$ cat src/rtl/proc_core_if.sv
// Bundles the run request, instruction/immediate input and display outputs of proc_core.
// Purely combinational wiring; adds no latency.
// No backpressure: Run is simply ignored while an instruction is in flight.
interface proc_core_if;
    logic       Run;
    logic [9:0] DIN;
    logic       Done;
    logic [9:0] BusWires;
    logic [9:0] R0;
    logic [9:0] R1;
    logic [9:0] R2;

    // Stimulus side: drives Run/DIN and observes the processor outputs
    modport master (
        output Run,
        output DIN,
        input  Done,
        input  BusWires,
        input  R0,
        input  R1,
        input  R2
    );

    // Processor side
    modport slave (
        input  Run,
        input  DIN,
        output Done,
        output BusWires,
        output R0,
        output R1,
        output R2
    );
endinterface

$ cat src/rtl/proc_core.sv
// 10-bit multi-cycle register processor: 8 registers, shared bus, mv/mvi/add/sub/and.
// Latency: mv/mvi/nop write 2 edges after Run is sampled, ALU ops 4 edges after.
// Backpressure: Run is sampled only in T0; it is ignored while T1-T3 are in progress.
module proc_core (
    input  logic        Clock,
    input  logic        Reset,
    proc_core_if.slave  io
);

    localparam logic [1:0] T0 = 2'd0;
    localparam logic [1:0] T1 = 2'd1;
    localparam logic [1:0] T2 = 2'd2;
    localparam logic [1:0] T3 = 2'd3;

    localparam logic [3:0] OP_MV  = 4'b0000;
    localparam logic [3:0] OP_MVI = 4'b0001;
    localparam logic [3:0] OP_ADD = 4'b0010;
    localparam logic [3:0] OP_SUB = 4'b0011;
    localparam logic [3:0] OP_AND = 4'b0100;

    logic [1:0] step_q, step_d;
    logic [9:0] ir_q, ir_d;
    logic [9:0] a_q, a_d;
    logic [9:0] g_q, g_d;
    logic [9:0] regs_q [8];

    logic [3:0] opcode;
    logic [2:0] rx_idx;
    logic [2:0] ry_idx;
    logic [9:0] bus;
    logic       done;
    logic       rf_we;

    assign opcode = ir_q[9:6];
    assign rx_idx = ir_q[5:3];
    assign ry_idx = ir_q[2:0];

    // Step sequencer: selects the bus source, the next step and which register loads
    always_comb begin
        step_d = step_q;
        ir_d   = ir_q;
        a_d    = a_q;
        g_d    = g_q;
        bus    = io.DIN;
        done   = 1'b0;
        rf_we  = 1'b0;
        case (step_q)
            T0: begin
                if (io.Run) begin
                    ir_d   = io.DIN;
                    step_d = T1;
                end
            end
            T1: begin
                case (opcode)
                    OP_MV: begin
                        bus    = regs_q[ry_idx];
                        rf_we  = 1'b1;
                        done   = 1'b1;
                        step_d = T0;
                    end
                    OP_MVI: begin
                        bus    = io.DIN;
                        rf_we  = 1'b1;
                        done   = 1'b1;
                        step_d = T0;
                    end
                    OP_ADD, OP_SUB, OP_AND: begin
                        bus    = regs_q[rx_idx];
                        a_d    = bus;
                        step_d = T2;
                    end
                    default: begin
                        // Unused opcodes retire immediately without touching registers
                        done   = 1'b1;
                        step_d = T0;
                    end
                endcase
            end
            T2: begin
                bus = regs_q[ry_idx];
                case (opcode)
                    OP_ADD:  g_d = a_q + bus;
                    OP_SUB:  g_d = a_q + ~bus + 10'd1;
                    default: g_d = a_q & bus;
                endcase
                step_d = T3;
            end
            default: begin
                bus    = g_q;
                rf_we  = 1'b1;
                done   = 1'b1;
                step_d = T0;
            end
        endcase
    end

    // State and register-file update; reset clears everything so an aborted op leaves no trace
    always_ff @(posedge Clock) begin
        if (Reset) begin
            step_q <= T0;
            ir_q   <= '0;
            a_q    <= '0;
            g_q    <= '0;
            for (int i = 0; i < 8; i++) begin
                regs_q[i] <= '0;
            end
        end else begin
            step_q <= step_d;
            ir_q   <= ir_d;
            a_q    <= a_d;
            g_q    <= g_d;
            if (rf_we) begin
                regs_q[rx_idx] <= bus;
            end
        end
    end

    assign io.Done     = done;
    assign io.BusWires = bus;
    assign io.R0       = regs_q[0];
    assign io.R1       = regs_q[1];
    assign io.R2       = regs_q[2];

endmodule

$ cat src/flat_wrapper.sv
// flat-port wrapper written by rule: the top's interface ports become plain ports
module proc_core_flat 
  (Clock, Reset, io_Run, io_DIN, io_Done, io_BusWires, io_R0, io_R1, io_R2);
  proc_core_if io_i ();
  input  logic Clock;
  input  logic Reset;
  input wire logic [$bits(io_i.Run)-1:0] io_Run;
  input wire logic [$bits(io_i.DIN)-1:0] io_DIN;
  output wire logic [$bits(io_i.Done)-1:0] io_Done;
  output wire logic [$bits(io_i.BusWires)-1:0] io_BusWires;
  output wire logic [$bits(io_i.R0)-1:0] io_R0;
  output wire logic [$bits(io_i.R1)-1:0] io_R1;
  output wire logic [$bits(io_i.R2)-1:0] io_R2;
  assign io_i.Run = io_Run;
  assign io_i.DIN = io_DIN;
  assign io_Done = io_i.Done;
  assign io_BusWires = io_i.BusWires;
  assign io_R0 = io_i.R0;
  assign io_R1 = io_i.R1;
  assign io_R2 = io_i.R2;
  proc_core u_core (.Clock(Clock), .Reset(Reset), .io(io_i));
endmodule
$ cat config.mk
export PLATFORM = ihp-sg13g2
export DESIGN_NAME = proc_core_flat
export DESIGN_NICKNAME = d
export VERILOG_FILES = /design/src/rtl/proc_core_if.sv /design/src/rtl/proc_core.sv /design/src/flat_wrapper.sv
export SDC_FILE = /design/constraint.sdc
export NUM_CORES = 1
export LEC_CHECK = 0
export ABC_CLOCK_PERIOD_IN_PS = 2200
export BUFFER_PORTS_ARGS = -buffer_cell sg13g2_buf_2
export CORE_ASPECT_RATIO = 0.6
export CORE_MARGIN = 22
export CORE_UTILIZATION = 61
export DETAILED_ROUTE_END_ITERATION = 10
export PLACE_DENSITY = 0.8
export SYNTH_ARGS = -nofsm -noshare
export SYNTH_HDL_FRONTEND = slang
export SYNTH_SLANG_ARGS = --single-unit
export TNS_END_PERCENT = 5
$ cat constraint.sdc
create_clock -name Clock -period 2.2 [get_ports Clock]
set_clock_uncertainty 0.05 [all_clocks]
set_input_delay 0.11 -clock Clock [delete_from_list [all_inputs] [get_ports Clock]]
set_output_delay 0.11 -clock Clock [all_outputs]
set_load 0.02 [all_outputs]
==> flow_summary.ini, run 1 <==
[floorplan]
num_ports = 54
dieHeight_microns = 159.1
floorplan.die_area_sq_mm = 0.03753
floorplan.tapcells = 0
design.core.area_sq_mm = 0.02172
die_width_microns = 235.9
initial_util_pct = 62.03
placementRows = 30

[placement]
dp.final_hpwl_microns = 23370
port_buffers = 53
routabilityCongestion = 0.5114
dpl.cell_count = 966

[sta]
setup_viol = 0
fmax_mhz = 456.4
max-slew-margin-rel_pct = 79.74
final_max_slew_viol_count = 0
endpoints_failing_hold = 0
number_of_max_fanout_violations_in_the_final_report = 1
rsz0062_at_grt = true
hold_ws_ns = 0.2568
post-route-min-period_ns = 2.191
worstMarginPinSlew_ns = 0.5080
post-route-period-util_pct = 99.59

[final_layout]
number_of_antenna_repair_diodes = 0
synthToLayoutAreaGrowth_pct = 22.87
post_route_cells_drive_above_1_share_pct = 12.25
numnets_final = 1050
final.fill_count = 900
layout.cells.non_filler = 1045

[logic_synthesis]
yosysWarningCount = 1
postSynthAreaPerCell_sq_um = 16.84
synth_cells = 800
synthFlopType = dfrbpq_1
synth.distinct_cells = 39
synth.ff_latch_count = 118
synth_area_sq_mm = 0.01347
synth_seq_area_share_pct = 42.91

[worst_setup_path]
critical-path-top-cell-by-count = a221oi_1
critical_path_max_stage_delay_ns = 0.28
crit_arrival_ns = 2.39
slowest_library_cell_on_the_worst_path = mux4_1
timing.critical_path.cells = mux4_1 > mux2_2 > a22oi_1 > a221oi_1 > or3_2 > a221oi_1 > buf_2 > o21ai_1 > nand3_1 > mux2_1 > or2_1
timing.rr.end = u_core.g_q[9]$_SDFFE_PP0P_
criticalPathCategory = register to register
critical_path.startpoint_type = register
crit_path_end_kind = register
required_ns = 2.40
worst_r2r_path_cells = 11
r2r_slack_ns = 0.009
path_max_fanout = 8

[detailed_routing]
drt-total-wl_microns = 31220
route.vias.total = 6885
drtAntennaViolNets = 0
post_drt_wl_per_cell_microns = 29.87
drt_iter0_markers = 698
dr.pass1.iters = 5
route.detailed.vias_per_inst = 6.589
route.detailed.drc = 0

[clocking]
clock_slew_seen_by_the_registers_of_the_worst_setup_and_hold_paths_ns = 0.02
cts-root-buf = buf_8
cts_h_tree_lvls = 5
clock_tree_from_tritoncts = done
worst_skew_pair.late_latency_ns = 0.36
cts_max_path_buffers = 3
cts_made_buffers = 49
clock_sink_count = 118

[power_and_ir_drop]
max-vdd-ir-drop_uv = 6573
p_per_area_mw_per_mm2 = 393.6
p_leak_nw = 443.1

[hold_path]
worst_hold_path_type = register to register
hold_start = u_core.ir_q[0]$_SDFFE_PP0P_
min_delay_path_depth = 2
whs_endpoint = u_core.ir_q[0]$_SDFFE_PP0P_

[global_route]
antenna_found_initial = 0
pin_count_of_the_biggest_net_entering_global_routing = 17
grt.overflow.total = 0
number_of_global_route_vias_before_repair = 6698
grt_pass1_wl_microns = 47850
groute.layer.metal2.usage_pct = 27.09
gr_util_metal4_pct = 0.7756
grt_busiest_layer = Metal2
global_route.usage.metal3_pct = 16.96
track_usage_pct = 10.92

[run_status]
outcome = finished with violations
violations = fanout limit

[job]
max-cap-violations = 0
## through the flow
| step | util [%] | cell area [sq um] | setup slack (ns) | setup TNS [ns] | total power (W) |
|---|---|---|---|---|---|
| floorplan | - | 14320 | 0.3160 | 0 | 0.003338 |
| global placement | 67.64 | 14690 | 0.04660 | 0 | 0.003436 |
| detailed placement | 67.64 | 14690 | -0.07723 | -0.1307 | 0.003451 |
| CTS | 75.79 | 16460 | 0.01913 | 0 | 0.006492 |
| global route | 76.22 | 16550 | -0.05056 | -0.1010 | 0.006662 |
| finish | 76.22 | 16550 | 0.008989 | 0 | 0.006515 |
## synthesized netlist by cell type (6+ instances only)
master | number | area, sq um
a21oi_1 | 49 | 444.5
a22oi_1 | 17 | 184.4
nor4_1 | 8 | 87.09
nand2_1 | 154 | 1118
mux2_1 | 69 | 1252
and3_1 | 6 | 76.20
dfrbpq_1 | 118 | 5781
nor2_1 | 40 | 290.3
and2_1 | 11 | 99.79
buf_1 | 69 | 500.8
mux4_1 | 38 | 1448
o21ai_1 | 67 | 607.8
nor3_1 | 20 | 181.4
nand2b_1 | 6 | 54.43
nor2b_1 | 45 | 408.2
nand3_1 | 16 | 145.2
inv_1 | 19 | 103.4
a221oi_1 | 6 | 87.09
## placed cells by master, fill, tap and decap left out, types with 29 or more instances in the layout
| cell | netlist | routed |
|---|---|---|
| nor2_1 | 40 | 40 |
| buf_1 | 69 | 74 |
| a21oi_1 | 49 | 48 |
| dfrbpq_1 | 118 | 115 |
| tiehi | 1 | 118 |
| inv_1 | 19 | 29 |
| buf_2 | 5 | 60 |
| nand2_1 | 154 | 154 |
| buf_8 | 3 | 36 |
| mux2_1 | 69 | 68 |
| nor2b_1 | 45 | 44 |
| mux4_1 | 38 | 38 |
| o21ai_1 | 67 | 67 |
## metal layers
layer | routed length [microns] | vias up | part of all wire, %
Metal5 | 29 | - | 0.093
Metal4 | 2107 | 14 | 6.7
Metal3 | 13550 | 412 | 43
Metal2 | 15530 | 3179 | 50
Metal1 | - | 3280 | -
## registers in the layout (all words and copies together), names as in the netlist, named ones only
| name | flops |
|---|---|
| u_core.regs_q | 80 |
| u_core.ir_q | 10 |
| u_core.g_q | 10 |
| u_core.step_q | 2 |
| u_core.a_q | 10 |
## worst max path at each step
stage | from | endpoint | slack, ns
after CTS | register | io_BusWires[8] | 0.02
after detailed placement | register | u_core.g_q[8]$_SDFFE_PP0P_ | -0.08
final | register | u_core.g_q[9]$_SDFFE_PP0P_ | 0.009
after floorplan | register | u_core.g_q[9]$_SDFFE_PP0P_ | 0.32
after global routing | u_core.regs_q[0][2]$_SDFFCE_PN0P_ | u_core.g_q[8]$_SDFFE_PP0P_ | -0.05
after global placement | register | u_core.g_q[8]$_SDFFE_PP0P_ | 0.05
## cell type report
cell class,instances,area [sq um],share of cell area (%)
clock inverter,10,54.43,0.3288
multi-input combinational,579,6864,41.47
sequential,118,5786,34.96
inverter,20,110.7,0.6686
tie,118,856.4,5.174
clock buffer,49,1504,9.087
timing repair buffer,151,1377,8.320
## critical path, delay by kind of cell, from the launching register on
kind	cells	cell delay, ns
multiplexers	3	0.64
buffers and inverters	1	0.13
AO/OA/AOI/OAI	4	0.57
AND/OR/NAND/NOR	3	0.42
flip-flops	1	0.27
## kinds of logic after synthesis
| kind of cell | synth area share (%) |
|---|---|
| xor+xnor | 0.5387 |
| other cells | 0.05387 |
| compound gates | 10.41 |
| flops | 42.91 |
| buf+inv | 6.169 |
| mux | 20.19 |
| simple gates | 19.73 |
## timing repair
| item | CTS | global route |
|---|---|---|
| endpoints found under the hold margin | 18 | 0 |
| setup buffers | 0 | 8 |
| pin swaps | 0 | 6 |
| hold buffers | 12 | 0 |
| setup endpoints to repair | 6 | 13 |
| gates resized for setup | 4 | 11 |
## power by group
group	switching [W]	internal (W)
sequential	0.0000341	0.00296
clock	0.000888	0.00216
combinational	0.000252	0.000218
(Power assumes the default switching activity.)
==> run 2: changes to the inputs <==
ABC_AREA = 1   (was default)
CORE_MARGIN = 20   (was 22)
PLACE_DENSITY = 0.81   (was 0.8)
SETUP_SLACK_MARGIN = 0.1   (was default)
==> run 2 against run 1 <==
- total power up 4.8%
- combinational power rose by 63%
- count of clock-buffer cells in the layout did not move
- the run still ends with fanout limit unresolved
- fmax is 1.7% higher
- die area fell by 7.1%
- largest power group unchanged
- highest routed layer unchanged
- cell area fell by 1.0%
==> flow_summary.ini, run 2 <==
[run_status]
outcome = finished with violations
violations = fanout limit

[sta]
endpoints_failing_hold = 0
final_max_slew_viol_count = 0
post-route-period-util_pct = 97.92
post-route-min-period_ns = 2.154
number_of_max_fanout_violations_in_the_final_report = 1
setup-tns-final_ns = 0
rsz0062_at_grt = true
max-slew-margin-rel_pct = 80.19
fmax_mhz = 464.2
setup_viol = 0
hold_ws_ns = 0.2542
worstMarginPinSlew_ns = 0.4966

[placement]
port_buffers = 53
dpl.cell_count = 1156
dp.final_hpwl_microns = 23850
routabilityCongestion = 0.5190

[logic_synthesis]
synth.top_cells.by_count = o21ai_1 (177), nand2_1 (145), inv_1 (123)
synth_area_sq_mm = 0.01294
synth_cells = 958
synth.distinct_cells = 29
synth.ff_latch_count = 118
synthFlopType = dfrbpq_1
synth_largest_area_cell = dfrbpq_1
postSynthAreaPerCell_sq_um = 13.51
synth_area_leaders = dfrbpq_1 (45%), o21ai_1 (12%), nand2_1 (8.1%)
yosysWarningCount = 1
synth_seq_area_share_pct = 44.66
yosys.cell_count.top_type = o21ai_1
netlist.area_leader.share_pct = 44.66

[worst_setup_path]
critical-path-top-cell-by-count = nand2_2
critical_path.startpoint_type = register
crit_arrival_ns = 2.35
required_ns = 2.39
criticalPathCategory = register to register
crit_path_end_kind = register
critical_path_max_stage_delay_ns = 0.25
path_max_fanout = 8
slowest_library_cell_on_the_worst_path = dfrbpq_2

[global_route]
grt_pass1_wl_microns = 48590
pin_count_of_the_biggest_net_entering_global_routing = 17
antenna_found_initial = 0
number_of_global_route_vias_before_repair = 7131
track_usage_pct = 11.97
grt.overflow.total = 0

[final_layout]
post-route-util_pct = 79.65
final.fill_count = 894
final_cell_mix = o21ai_1 (177), nand2_1 (141), inv_1 (129)
register_bank_with_the_most_flops = u_core.regs_q
number_of_antenna_repair_diodes = 0
largest_register_ff_count = 80
numnets_final = 1259
synthToLayoutAreaGrowth_pct = 26.59
post_route_cells_drive_above_1_share_pct = 14.99
layout.cells.most_common = o21ai_1
layout.cells.non_filler = 1254

[power_and_ir_drop]
power_share_of_the_sequential_group_pct = 44.2
p_comb_share_pct = 11.2
sw_frac_of_total_pct = 20.76
max-vdd-ir-drop_uv = 5139
power_report.internal_total_w = 0.005409
netSwitchingPower_w = 0.001417
p_leak_nw = 364.7
power_frac_clock_pct = 44.6
p_per_area_mw_per_mm2 = 416.6

[clocking]
cts-root-buf = buf_8
clock_tree_from_tritoncts = done
cts_max_path_buffers = 3
clock_sink_count = 118
cts_made_buffers = 49
cts_h_tree_lvls = 5
clock_slew_seen_by_the_registers_of_the_worst_setup_and_hold_paths_ns = 0.02
worst_skew_pair.late_latency_ns = 0.37

[detailed_routing]
metal3RoutedLength_microns = 14800
drt_iter0_markers = 507
drtAntennaViolNets = 0
route.metal4.wl_microns = 2088
dr.pass1.iters = 5
post_drt_wl_per_cell_microns = 25.51
route.detailed.drc = 0
route.detailed.vias_per_inst = 6.014
metal2_length_microns = 15010
drt-total-wl_microns = 31990
route.vias.total = 7542

[floorplan]
die_width_microns = 228.1
dieHeight_microns = 152.8
placementRows = 29
floorplan.die_area_sq_mm = 0.03486
num_ports = 54
design.core.area_sq_mm = 0.02057
initial_util_pct = 62.92
floorplan.tapcells = 0

[hold_path]
worst_hold_path_type = input port to register

[job]
max-cap-violations = 0
## run 2: logic make-up (layout without fill, tap and decap cells)
group,count (synthesis),in the layout,synth area share [%]
other,1,118,0.05607
AOI/OAI and AO/OA,298,298,21.02
DFF,118,118,44.66
xor gates and xnor gates,13,13,1.458
and+or+nand+nor,336,336,21.99
buffers and inverters,192,371,10.81
## run 2: path summary, 6_finish.rpt
| kind | from | to | slack (ns) | cells past startpoint |
|---|---|---|---|---|
| worst max-delay path | register | u_core.g_q[9]$_SDFFE_PP0P_ | 0.05 | 27 |
| worst min-delay path | Reset | u_core.step_q[1]$_SDFFE_PP0P_ | 0.25 | 3 |
| worst max register to register | register | u_core.g_q[9]$_SDFFE_PP0P_ | 0.05 | 27 |
| worst min register to register | u_core.regs_q[4][5]$_SDFFCE_PN0P_ | u_core.regs_q[4][5]$_SDFFCE_PN0P_ | 0.27 | 2 |
## run 2: cell type report
class / count / area (sq um) / share of cell area, %
flip-flops and latches: 118 / 5782 / 35.29
tie cells: 118 / 856.4 / 5.226
clock buffers: 49 / 1504 / 9.180
multi-input cells: 647 / 5781 / 35.28
inverters: 127 / 720.3 / 4.396
repair buffers: 185 / 1687 / 10.30
clock inverters: 10 / 54.43 / 0.3322
## run 2: timing repair
action | CTS | global route
hold buffers | 13 | 0
pin swaps | 6 | 18
resized for setup | 26 | 21
setup buffers | 3 | 23
endpoints found under the hold margin | 22 | 0
setup endpoints to repair | 12 | 13
## run 2: power by group through the flow
stage | logic (W) | clock network [W] | registers [W]
6_report | 0.000766 | 0.00305 | 0.00301
5_1_grt | 0.000833 | 0.00315 | 0.00302
4_1_cts | 0.000694 | 0.00304 | 0.00301
3_5_place_dp | 0.000652 | 0 | 0.00303
3_3_place_gp | 0.000632 | 0 | 0.00303
2_1_floorplan | 0.000496 | 0 | 0.00302
## run 2: routing by layer
metal   track usage, %  up-vias  share of wire (%)
Metal4          0.3526       11                6.5
Metal5               0        -               0.29
Metal2           28.09     3425                 47
Metal3           20.26      389                 46
Metal1               -     3717                  -
## run 2: metrics by stage
stage / setup slack [ns] / power [W] / area, sq um
floorplan: 0.2796 / 0.003520 / 13790
global placement: 0.05755 / 0.003666 / 14270
global route: -0.1169 / 0.007000 / 16390
detailed placement: -0.06021 / 0.003687 / 14270
finish: 0.04574 / 0.006826 / 16390
CTS: 0.04663 / 0.006745 / 16140
## run 2: worst max-delay path, delay by kind of cell (launching register included)
kind	cells	cell delay (ns)
AND/OR/NAND/NOR	26	1.60
flip-flops	1	0.25
buffers and inverters	1	0.12
==> run 3: changes to the inputs <==
CORE_UTILIZATION = 40   (was 61)
CTS_CLUSTER_DIAMETER = 100   (was default)
MAX_ROUTING_LAYER = Metal4   (was default)
PLACE_DENSITY = 0.56   (was 0.81)
==> run 3 against run 2 <==
- the run still ends with fanout limit unresolved
- non-clock buffer count rose by 27
- critical path depth fell by 1
- setup slack improved by 0.026 ns
- cell area rose by 2.1%
- cell count up 2.2%
- sequential share of layout area fell by 0.71 points
- clock power hardly changed
- combinational power increased by 9.0%
- hold slack improved by 0.0020 ns
- sequential cell count did not move
- core utilization shrank 27 points
- first-iteration DRC count down 16%
- critical path type unchanged
- largest power group unchanged
- highest routed layer is now Metal4
==> flow_summary.ini, run 3 (synthesized netlist as in run 2, its figures left out) <==
[worst_setup_path]
worst_r2r_path_cells = 26
critical_path_max_stage_delay_ns = 0.24
r2r_slack_ns = 0.07
worst_setup_path_endpoint = u_core.g_q[9]$_SDFFE_PP0P_
path_max_fanout = 8
critical_path.startpoint_type = register
crit_arrival_ns = 2.33
timing.rr.end = u_core.g_q[9]$_SDFFE_PP0P_
required_ns = 2.40
crit_path_end_kind = register
critical-path-top-cell-by-count = nand2_2
slowest_library_cell_on_the_worst_path = dfrbpq_2
criticalPathCategory = register to register

[final_layout]
synthToLayoutAreaGrowth_pct = 29.24
final_cell_mix = o21ai_1 (177), nand2_1 (137), inv_1 (132)
numnets_final = 1286
layout.cells.most_common = o21ai_1
register_bank_with_the_most_flops = u_core.regs_q
largest_register_ff_count = 80
number_of_antenna_repair_diodes = 0
post_route_cells_drive_above_1_share_pct = 16.00

[clocking]
cts_made_buffers = 49
clock_slew_seen_by_the_registers_of_the_worst_setup_and_hold_paths_ns = 0.03
cts_h_tree_lvls = 5
cts_max_path_buffers = 3
clock_tree_from_tritoncts = done
clock_sink_count = 118
cts-root-buf = buf_8
worst_skew_pair.late_latency_ns = 0.37

[sta]
post-route-min-period_ns = 2.128
hold_ws_ns = 0.2562
endpoints_failing_hold = 0
rsz0062_at_grt = true
setup_viol = 0
number_of_max_fanout_violations_in_the_final_report = 1
post-route-period-util_pct = 96.72
final_max_slew_viol_count = 0
fmax_mhz = 470.0
worstMarginPinSlew_ns = 0.4327
max-slew-margin-rel_pct = 82.74

[detailed_routing]
drtAntennaViolNets = 0
metal2_length_microns = 14580
metal3RoutedLength_microns = 19560
post_drt_wl_per_cell_microns = 27.17
route.metal4.wl_microns = 672
route.detailed.drc = 0
drt-total-wl_microns = 34810
dr.pass1.iters = 5
route.detailed.vias_per_inst = 5.579
drt_iter0_markers = 428
route.vias.total = 7147

[hold_path]
worst_hold_path_type = input port to register

[power_and_ir_drop]
fin_total_pwr_w = 0.006916
p_leak_nw = 1009
p_per_area_mw_per_mm2 = 413.4
max-vdd-ir-drop_uv = 5258

[placement]
port_buffers = 53
routabilityCongestion = 0.6377
dp.final_hpwl_microns = 27710

[global_route]
number_of_global_route_vias_before_repair = 7302
gr_util_metal4_pct = 0.1728
grt.overflow.total = 0
global_route.usage.metal3_pct = 19.30
antenna_found_initial = 0
groute.layer.metal2.usage_pct = 17.96
grt_busiest_layer = Metal3
pin_count_of_the_biggest_net_entering_global_routing = 17
track_usage_pct = 13.09
grt_pass1_wl_microns = 50990

[floorplan]
floorplan.die_area_sq_mm = 0.04882
initial_util_pct = 41.03
floorplan.tapcells = 0
die_width_microns = 272.2
design.core.area_sq_mm = 0.03155
num_ports = 54
placementRows = 36
dieHeight_microns = 179.3

[job]
max-cap-violations = 0

[run_status]
outcome = finished with violations
violations = fanout limit
-- run 3: layer usage --
metal	up-vias	share of wire [%]
Metal1	3762	-
Metal2	3263	42
Metal3	122	56
Metal4	0	1.9
Metal5	-	0
-- run 3: area by class of cell --
type	count	area, sq um
fillers	1877	14820
repair buffers	212	2018
inverters	127	718.5
flip-flops and latches	118	5784
tie cells	118	856.4
clock buffers	49	1504
clock inverters	10	54.43
multi-input cells	647	5793
-- run 3: through the flow --
step	cells	setup WS [ns]	TNS, ns	util [%]	instance area (sq um)
6_report	1281	0.07212	0	53.03	16730
5_1_grt	1281	-0.07466	-0.07466	53.03	16730
4_1_cts	1252	0.004257	0	51.82	16350
3_5_place_dp	1168	-0.0008327	-0.0008327	45.81	14450
3_3_place_gp	1168	0.02456	0	45.81	14450
2_1_floorplan	1075	0.2796	0	-	13790
-- run 3: timing repair --
action,in CTS,in global routing
hold endpoints to repair,22,0
resized for setup,2,46
hold buffers,13,0
pin swaps,5,27
setup endpoints to repair,15,13
setup buffers,12,29
-- run 3: worst min-delay path by stage --
stage | to | slack (ns) | from | cells after the start
after floorplan | u_core.ir_q[9]$_SDFFE_PP0P_ | 0.16 | io_DIN[9] | 2
after global placement | u_core.g_q[0]$_SDFFE_PP0P_ | 0.25 | u_core.g_q[0]$_SDFFE_PP0P_ | 2
after detailed placement | u_core.g_q[0]$_SDFFE_PP0P_ | 0.25 | u_core.g_q[0]$_SDFFE_PP0P_ | 2
after CTS | u_core.a_q[0]$_SDFFE_PP0P_ | 0.24 | Reset | 3
after global routing | u_core.ir_q[7]$_SDFFE_PP0P_ | 0.26 | io_DIN[7] | 4
final | u_core.ir_q[9]$_SDFFE_PP0P_ | 0.26 | io_DIN[9] | 4
-- run 3: where the power goes --
part / switching [W] / internal, W
Combinational: 0.000528 / 0.000307
Sequential: 0.0000358 / 0.00298
Clock: 0.000901 / 0.00217
Total: 0.00147 / 0.00545
-- run 3: critical path: cells and delay by family (launching register included) --
family	cells	cell delay (ns)
simple gates	21	1.20
buf+inv	3	0.25
flops	1	0.24
compound gates	1	0.16
xor+xnor	1	0.13
